### src/rtl/mux.sv
// mux: two-port flit selector with fixed port-0 priority and registered outputs.
// Optional MUX_DATA_GATE_EN holds odata on idle cycles to cut switching.
module mux #(
  parameter int DATA_W = 66,
  parameter int VCH_W  = 2,
  parameter int SEL_W  = 5
) (
  input  logic              clk,
  input  logic              rst,
  input  logic [DATA_W-1:0] idata_0,
  input  logic              ivalid_0,
  input  logic [VCH_W-1:0]  ivch_0,
  input  logic [DATA_W-1:0] idata_1,
  input  logic              ivalid_1,
  input  logic [VCH_W-1:0]  ivch_1,
  input  logic [SEL_W-1:0]  sel,
  output logic [DATA_W-1:0] odata,
  output logic              ovalid,
  output logic [VCH_W-1:0]  ovch
);
  logic [DATA_W-1:0] data_d, data_q;
  logic              valid_d, valid_q;
  logic [VCH_W-1:0]  vch_d, vch_q;
  logic              unused_sel;
  assign unused_sel = ^sel;
  always_comb begin
    data_d  = sel[0] ? idata_0  : sel[1] ? idata_1 : '0;
    valid_d = sel[0] ? ivalid_0 : sel[1] & ivalid_1;
    vch_d   = sel[0] ? ivch_0   : sel[1] ? ivch_1  : '0;
  end
  always_ff @(posedge clk or posedge rst) begin
    if (rst) begin
      data_q  <= '0;
      valid_q <= 1'b0;
      vch_q   <= '0;
    end else begin
      valid_q <= valid_d;
      vch_q   <= vch_d;
`ifdef MUX_DATA_GATE_EN
      if (valid_d) data_q <= data_d;
`else
      data_q  <= data_d;
`endif
    end
  end
  assign odata  = data_q;
  assign ovalid = valid_q;
  assign ovch   = vch_q;
endmodule

### config.mk
export PLATFORM = asap7
export DESIGN_NAME = mux
export DESIGN_NICKNAME = d
export VERILOG_FILES = /design/src/rtl/mux.sv
export SDC_FILE = /design/constraint.sdc
export NUM_CORES = 1
export LEC_CHECK = 0
export BUFFER_PORTS_ARGS = -buffer_cell BUFx2_ASAP7_75t_R
export CELL_PAD_IN_SITES_DETAIL_PLACEMENT = 1
export CELL_PAD_IN_SITES_GLOBAL_PLACEMENT = 2
export CORE_MARGIN = 1
export CORE_UTILIZATION = 32
export CORNER = TC
export DETAILED_ROUTE_END_ITERATION = 8
export GPL_TIMING_DRIVEN = 0
export HOLD_SLACK_MARGIN = 10.0
export PLACE_DENSITY = 0.95
export SYNTH_ARGS = -nofsm -noshare
export SYNTH_HDL_FRONTEND = slang
export SYNTH_SLANG_ARGS = --single-unit
### constraint.sdc
# times in ps, capacitances in fF
create_clock -name clk -period 450 [get_ports clk]
set_input_delay 67.5 -clock clk [delete_from_list [all_inputs] [get_ports clk]]
set_output_delay 67.5 -clock clk [all_outputs]
set_load 5 [all_outputs]
==> results.cfg, run 1 <==
[global_route]
busiest_layer = M3
m3_usage_pct = 14.5
overflow = 0
grt_pass1_wl_um = 2200
use_m2_pct = 14.2
grt_max_degree = 30
first_global_vias = 4466
grt_usage_pct = 7.71
m4_usage_pct = 5.19

[hold_path]
hold_path.class = in2async

[sta]
timing.final.hold_violations = 0
period_needed_ps = 230
slew_headroom_pct = 72.9
worst_pin_slew_ps = 86.7
slew_viol_final = 0
rsz0062_at_grt = no
clock.fmax_ghz = 4.36
post-route-period-util_pct = 51.0
setup_viol = 0
tns_ps = 0

[layout]
final_cell_mix = 217 x BUFx2, 88 x NAND2x1
fin_nets = 805
fill_cells = 1183
multi_input_area_um2 = 23.0
seq_area_um2 = 26.2
diodes = 0
fin_util_pct = 46.5
drive_above_1_share_pct = 45.3
final_common_cell = BUFx2
area_growth_pct = 41.7

[logic_synthesis]
yosysTopAreaCellShare_pct = 46.6
synth_cell_types = 11
ys.warnings.count = 1
syn-instance-count = 371
synth_area_leader_cell = DFFASRHQNx1
synth_seq_cells = 69
syn_area_um2 = 56.1
ys_seq_area_share_pct = 46.6
netlist_top_cells_area = DFFASRHQNx1 47%, OAI21x1 14%, NAND2x1 14%
syn_area_per_cell_um2 = 0.151

[clocking]
cts_root_buffer = BUFx4
cts_tree = done
clk_pin_slew_ps = 21
htree_levels = 3
cts_resized = 0
clock_path_buffers = 2
cts_hold_buf = 0
postCtsSetupRepairBufs = 0
cts_buffers = 9
clock-sinks = 69

[worst_setup_path]
worstPathRequired_ps = 383
path_max_fanout = 1
cp.arrival_ps = 162
worstSetupStartpointType = flip-flop
crit_type = reg2out
crit_path_end_kind = primary output

[drt]
post-route-drc-count = 0
wl_per_cell_um = 1.87
ant_nets = 0
drtIter0Drc = 64
via_per_inst = 5.36
routed_wirelength_um = 1420
vias = 4078
first_pass_iters = 4

[floorplanning]
initial_utilization_pct = 32.8
die_y_um = 15.2
die_w_um = 15.2
num_rows = 48
ios = 214
core_um2 = 171
dieArea_um2 = 232

[run_status]
outcome = completed

[placement]
dp_hpwl_um = 1200
gp_congestion = 0.563
io_buffers = 208

[power]
leakage_nw = 53.2
worst_ir_drop_vdd_mv = 1.51
powerDensity_nw_per_um2 = 5270

[run]
drv_cap = 0
where the power goes:
part	internal, mW	switching [mW]	total, mW
Clock	0.0685	0.0609	0.129
Combinational	0.0530	0.0828	0.136
Sequential	0.150	0.00392	0.154
Total	0.271	0.148	0.419
per-stage QoR:
| step | area [um^2] | hold WS [ps] | std cells | worst slack [ps] | power (mW) |
|---|---|---|---|---|---|
| floorplan | 59.0 | 69.4 | 439 | 205 | 0.243 |
| global placement | 77.0 | 89.3 | 743 | 131 | 0.291 |
| detailed placement | 77.7 | 88.9 | 745 | 261 | 0.295 |
| CTS | 79.4 | 17.2 | 761 | 216 | 0.424 |
| global route | 79.4 | 15.5 | 761 | 210 | 0.435 |
| finish | 79.4 | 19.1 | 761 | 220 | 0.419 |
area by class of cell:
class	instances	area share [%]
tap	96	3.52
buffer	24	4.75
sequential	69	32.9
tie	69	3.80
inverter	70	3.87
multi-input combinational	207	29.0
timing repair buffer	210	19.9
clock buffer	16	2.22
flip-flops by register name, summed over array words and instances, names as in the netlist:
signal and flops:
odata 66, ovch 2, ovalid 1
how the worst max path moves through the flow:
| stage | start | end | slack (ps) | cells past startpoint |
|---|---|---|---|---|
| CTS | odata[15]$_DFF_PP0_ | odata[15] | 216 | 2 |
| detailed placement | sel[1] | odata[47]$_DFF_PP0_ | 261 | 5 |
| global placement | rst | odata[56]$_DFF_PP0_ | 131 | 2 |
| finish | ovalid$_DFF_PP0_ | ovalid | 220 | 2 |
| global route | odata[16]$_DFF_PP0_ | odata[16] | 210 | 2 |
| floorplan | rst | odata[0]$_DFF_PP0_ | 205 | 1 |
Yosys cell counts (all sizes together):
library cell and n:
BUF 24, NAND2 138, OAI21 69, TIEHI 1, INV 70, DFFASRHQN 69
kinds of logic after synthesis:
kind of cell,count (synthesis),synth area share [%]
buffers and inverters,94,12.2
and+or+nand+nor,138,26.7
DFF,69,46.6
AOI/OAI and AO/OA,69,14.4
other,1,0.0780
worst max-delay path, stage by stage (launching register included):
cell         delay [ps]
DFFASRHQNx1          59
INVx1                13
BUFx2                28
per-layer routing:
| layer | vias to the layer above | routed length, um | part of all wire [%] |
|---|---|---|---|
| M1 | 1599 | - | - |
| M2 | 2052 | 444 | 31 |
| M3 | 300 | 636 | 45 |
| M4 | 127 | 213 | 15 |
| M5 | 0 | 129 | 9.1 |
| M6 | 0 | 0 | 0 |
| M7 | - | 0 | 0 |
(Power assumes the default switching activity.)
==> run 2: changes to the inputs <==
CORE_UTILIZATION = 29   (was 32)
PLACE_DENSITY = 0.9   (was 0.95)
clock period = 235 ps   (was 450 ps; I/O delays follow)
==> results.cfg, run 2 (synthesis gave the netlist of run 1 again) <==
[global_route]
overflow = 0
first_global_vias = 5449
grt_max_degree = 31
grt_pass1_wl_um = 2590
grt_usage_pct = 8.21

[drt]
vias = 5538
drtIter0Drc = 88
via_per_inst = 5.30
post-route-drc-count = 0
first_pass_iters = 4
route.m4.wl_um = 176
wl_per_cell_um = 1.92
dr_wl_m3_um = 1070
m2_length_um = 626
routed_wirelength_um = 2010
ant_nets = 0

[sta]
worst_pin_slew_ps = 69.8
post-route-period-util_pct = 87.5
timing.hold.ws_ps = 14.7
slew_headroom_pct = 78.2
rsz0062_at_grt = no
timing.final.hold_violations = 0
slew_viol_final = 0
tns_ps = 0
clock.fmax_ghz = 4.86
setup_viol = 0
fin_ws_ps = 29.4
period_needed_ps = 206

[clocking]
clock-sinks = 69
cts_buffers = 9
postCtsSetupRepairBufs = 0
htree_levels = 3
cts_root_buffer = BUFx4
cts_resized = 0
cts_tree = done
clk_pin_slew_ps = 24
cts_hold_buf = 155
clock_path_buffers = 2

[layout]
final_cell_mix = 492 x BUFx2, 88 x NAND2x1
fill_cells = 1454
diodes = 0
fin_nets = 1083
area_growth_pct = 78.3
multi_input_area_um2 = 23.0
final_common_cell = BUFx2
seq_area_um2 = 26.2
instances_no_fill = 1045
design_area_um2 = 100
drive_above_1_share_pct = 61.4
largest_register_ffs = 66
fin_util_pct = 52.3

[floorplanning]
die_y_um = 15.9
dieArea_um2 = 253
core_um2 = 191
ios = 214
initial_utilization_pct = 29.3
die_w_um = 15.9
num_rows = 51

[power]
leakage_nw = 72.8
powerDensity_nw_per_um2 = 9140
worst_ir_drop_vdd_mv = 3.06
p_total_mw = 0.914

[worst_setup_path]
worstPathRequired_ps = 200
worstSetupStartpointType = flip-flop
crit_path_end_kind = primary output
cp.arrival_ps = 170
crit_type = reg2out
path_max_fanout = 1

[placement]
place_ws_ps = 76.5
placed_cells = 751
dp_hpwl_um = 1190
gp_congestion = 0.561
io_buffers = 208
placed_area_um2 = 77.8

[hold_path]
hold_path.class = in2async

[run]
drv_cap = 0

[run_status]
outcome = completed
==> run 2: changes by cell type in the layout (fill, tap and decap cells not counted) <==
cell / before / now
BUFx2: 217 / 492
INVx3: 0 / 2
BUFx10: 1 / 2
==> run 2: metal layers <==
metal  vias up  share of wire (%)  track usage [%]
M1        2155                  -                -
M3         326                 53             17.7
M7           -                  0                0
M2        2930                 31             14.6
M5           0                6.9             3.82
M4         127                8.8             4.02
M6           0                  0                0
==> run 2: cell type report <==
class / instances / area share [%]
Tap cell: 102 / 2.97
Timing Repair Buffer: 488 / 36.1
Multi-Input combinational cell: 207 / 23.0
Clock buffer: 14 / 1.75
Sequential cell: 69 / 26.2
Inverter: 70 / 3.08
Buffer: 24 / 3.78
Clock inverter: 2 / 0.146
Tie cell: 69 / 3.02
==> run 2: power by group <==
| group | switching, mW | internal [mW] |
|---|---|---|
| Clock | 0.125 | 0.140 |
| Combinational | 0.188 | 0.166 |
| Sequential | 0.00849 | 0.287 |
| Total | 0.321 | 0.593 |
==> run 2: worst max-delay path by stage <==
stage                     cells past startpoint             endpoint  slack (ps)                start
after CTS                                     2            odata[22]          31  odata[22]$_DFF_PP0_
after detailed placement                      5  odata[51]$_DFF_PP0_          76               sel[1]
after floorplan                               1   odata[0]$_DFF_PP0_          22                  rst
final                                         2            odata[49]          29  odata[49]$_DFF_PP0_
after global placement                        2  odata[17]$_DFF_PP0_         -53                  rst
after global routing                          2            odata[49]          17  odata[49]$_DFF_PP0_
==> run 2: worst max-delay path, stage by stage (launching register included) <==
cell and delay [ps]:
DFFASRHQNx1 62, INVx1 15, BUFx2 29
==> run 3: changes to the inputs <==
SETUP_SLACK_MARGIN = 40.0   (was not set)
==> results.cfg, run 3 (synthesis gave the netlist of run 1 again) <==
[run_status]
outcome = completed

[sta]
setup_viol = 0
rsz0062_at_grt = yes
period_needed_ps = 200
tns_ps = 0
slew_headroom_pct = 78.9
clock.fmax_ghz = 5.00
timing.final.hold_violations = 0
post-route-period-util_pct = 85.1
slew_viol_final = 0
fin_ws_ps = 35.1
worst_pin_slew_ps = 67.5

[global_route]
grt_usage_pct = 8.29
grt_max_degree = 70
first_global_vias = 5306
grt_pass1_wl_um = 2590
overflow = 0

[floorplanning]
ios = 214
dieArea_um2 = 253
die_y_um = 15.9
num_rows = 51
core_um2 = 191
die_w_um = 15.9
initial_utilization_pct = 29.3

[power]
seqPwrFrac_pct = 32.2
power_frac_comb_pct = 39.8
p_int_mw = 0.600
p_total_mw = 0.918
leakage_nw = 75.2
p_clk_share_pct = 28.1
worst_ir_drop_vdd_mv = 3.08
switching_share_pct = 34.6
powerDensity_nw_per_um2 = 9100
p_switching_mw = 0.318

[layout]
diodes = 0
final_cell_mix = 424 x BUFx2, 88 x NAND2x1, 70 x BUFx3
drive_above_1_share_pct = 61.4
area_growth_pct = 80.0
largest_register_ffs = 66
fin_util_pct = 52.8
final_common_cell = BUFx2
fin_nets = 1083

[clocking]
postCtsSetupRepairBufs = 0
cts_tree = done
clk_pin_slew_ps = 23
cts_buffers = 9
cts_root_buffer = BUFx4
clock_path_buffers = 2
clock-sinks = 69
htree_levels = 3

[drt]
via_per_inst = 5.29
drtIter0Drc = 87
route.m4.wl_um = 194
wl_per_cell_um = 1.96
dr_wl_m3_um = 1110
routed_wirelength_um = 2050
first_pass_iters = 4
vias = 5525
post-route-drc-count = 0
ant_nets = 0
m2_length_um = 606
highest_layer = M5

[placement]
dp_hpwl_um = 1190
gp_congestion = 0.539
place_ws_ps = 65.4
io_buffers = 208

[worst_setup_path]
cp.arrival_ps = 165
worstPathRequired_ps = 200
path_max_fanout = 1
worstSetupStartpointType = flip-flop
crit_type = reg2out
crit_path_end_kind = primary output

[run]
drv_cap = 0

[hold_path]
hold_path.class = in2async
run 3: cell count changes in the layout (fill, tap and decap cells not counted), sizes merged:
cell / before / now
BUF: 526 / 527
INV: 72 / 70
run 3: repair_timing:
item / 4_1_cts / 5_1_grt
endpoints found under the setup margin: 69 / 69
gates resized for setup: 69 / 0
hold endpoints to repair: 69 / 79
hold buffers: 156 / 122
run 3: layout make-up:
class | instances | area (um^2)
buffer | 24 | 3.78
clock buffer | 15 | 1.79
fill | 1460 | 90.2
inverter | 70 | 3.08
multi-input combinational | 207 | 23.0
sequential | 69 | 26.2
tap | 102 | 2.97
tie | 69 | 3.02
timing repair buffer | 488 | 37.1
run 3: routing by layer:
layer  vias up  GRT usage (%)
M1        2154              -
M2        2892           15.1
M3         349           17.3
M4         130           4.36
M5           0           3.88
M6           0              0
M7           -              0
run 3: metrics by stage:
step / instance area (um^2) / instances / hold WS [ps]
after floorplan: 59.1 / 439 / 37.1
after global placement: 77.2 / 749 / 57.1
after detailed placement: 77.2 / 749 / 57.3
after CTS: 91.4 / 920 / -12.1
after global routing: 101 / 1044 / 15.0
final: 101 / 1044 / 18.1
run 3: power by group through the flow:
stage | registers (mW) | clock network [mW] | logic [mW]
floorplan | 0.301 | 0 | 0.164
CTS | 0.295 | 0.259 | 0.319
global placement | 0.302 | 0 | 0.256
finish | 0.295 | 0.257 | 0.365
global route | 0.296 | 0.271 | 0.380
detailed placement | 0.302 | 0 | 0.259
run 3: how the worst max path moves through the flow:
stage | cells past startpoint | end | start | slack (ps)
global placement | 2 | odata[39]$_DFF_PP0_ | rst | 68
CTS | 2 | odata[9] | odata[9]$_DFF_PP0_ | 38
finish | 2 | odata[28] | odata[28]$_DFF_PP0_ | 35
detailed placement | 2 | odata[51]$_DFF_PP0_ | rst | 65
global route | 2 | odata[28] | odata[28]$_DFF_PP0_ | 27
floorplan | 5 | odata[46]$_DFF_PP0_ | sel[1] | 93
run 3: critical path, stage by stage, from the launching register on:
cell         delay, ps
DFFASRHQNx1         61
INVx1               15
BUFx3               25
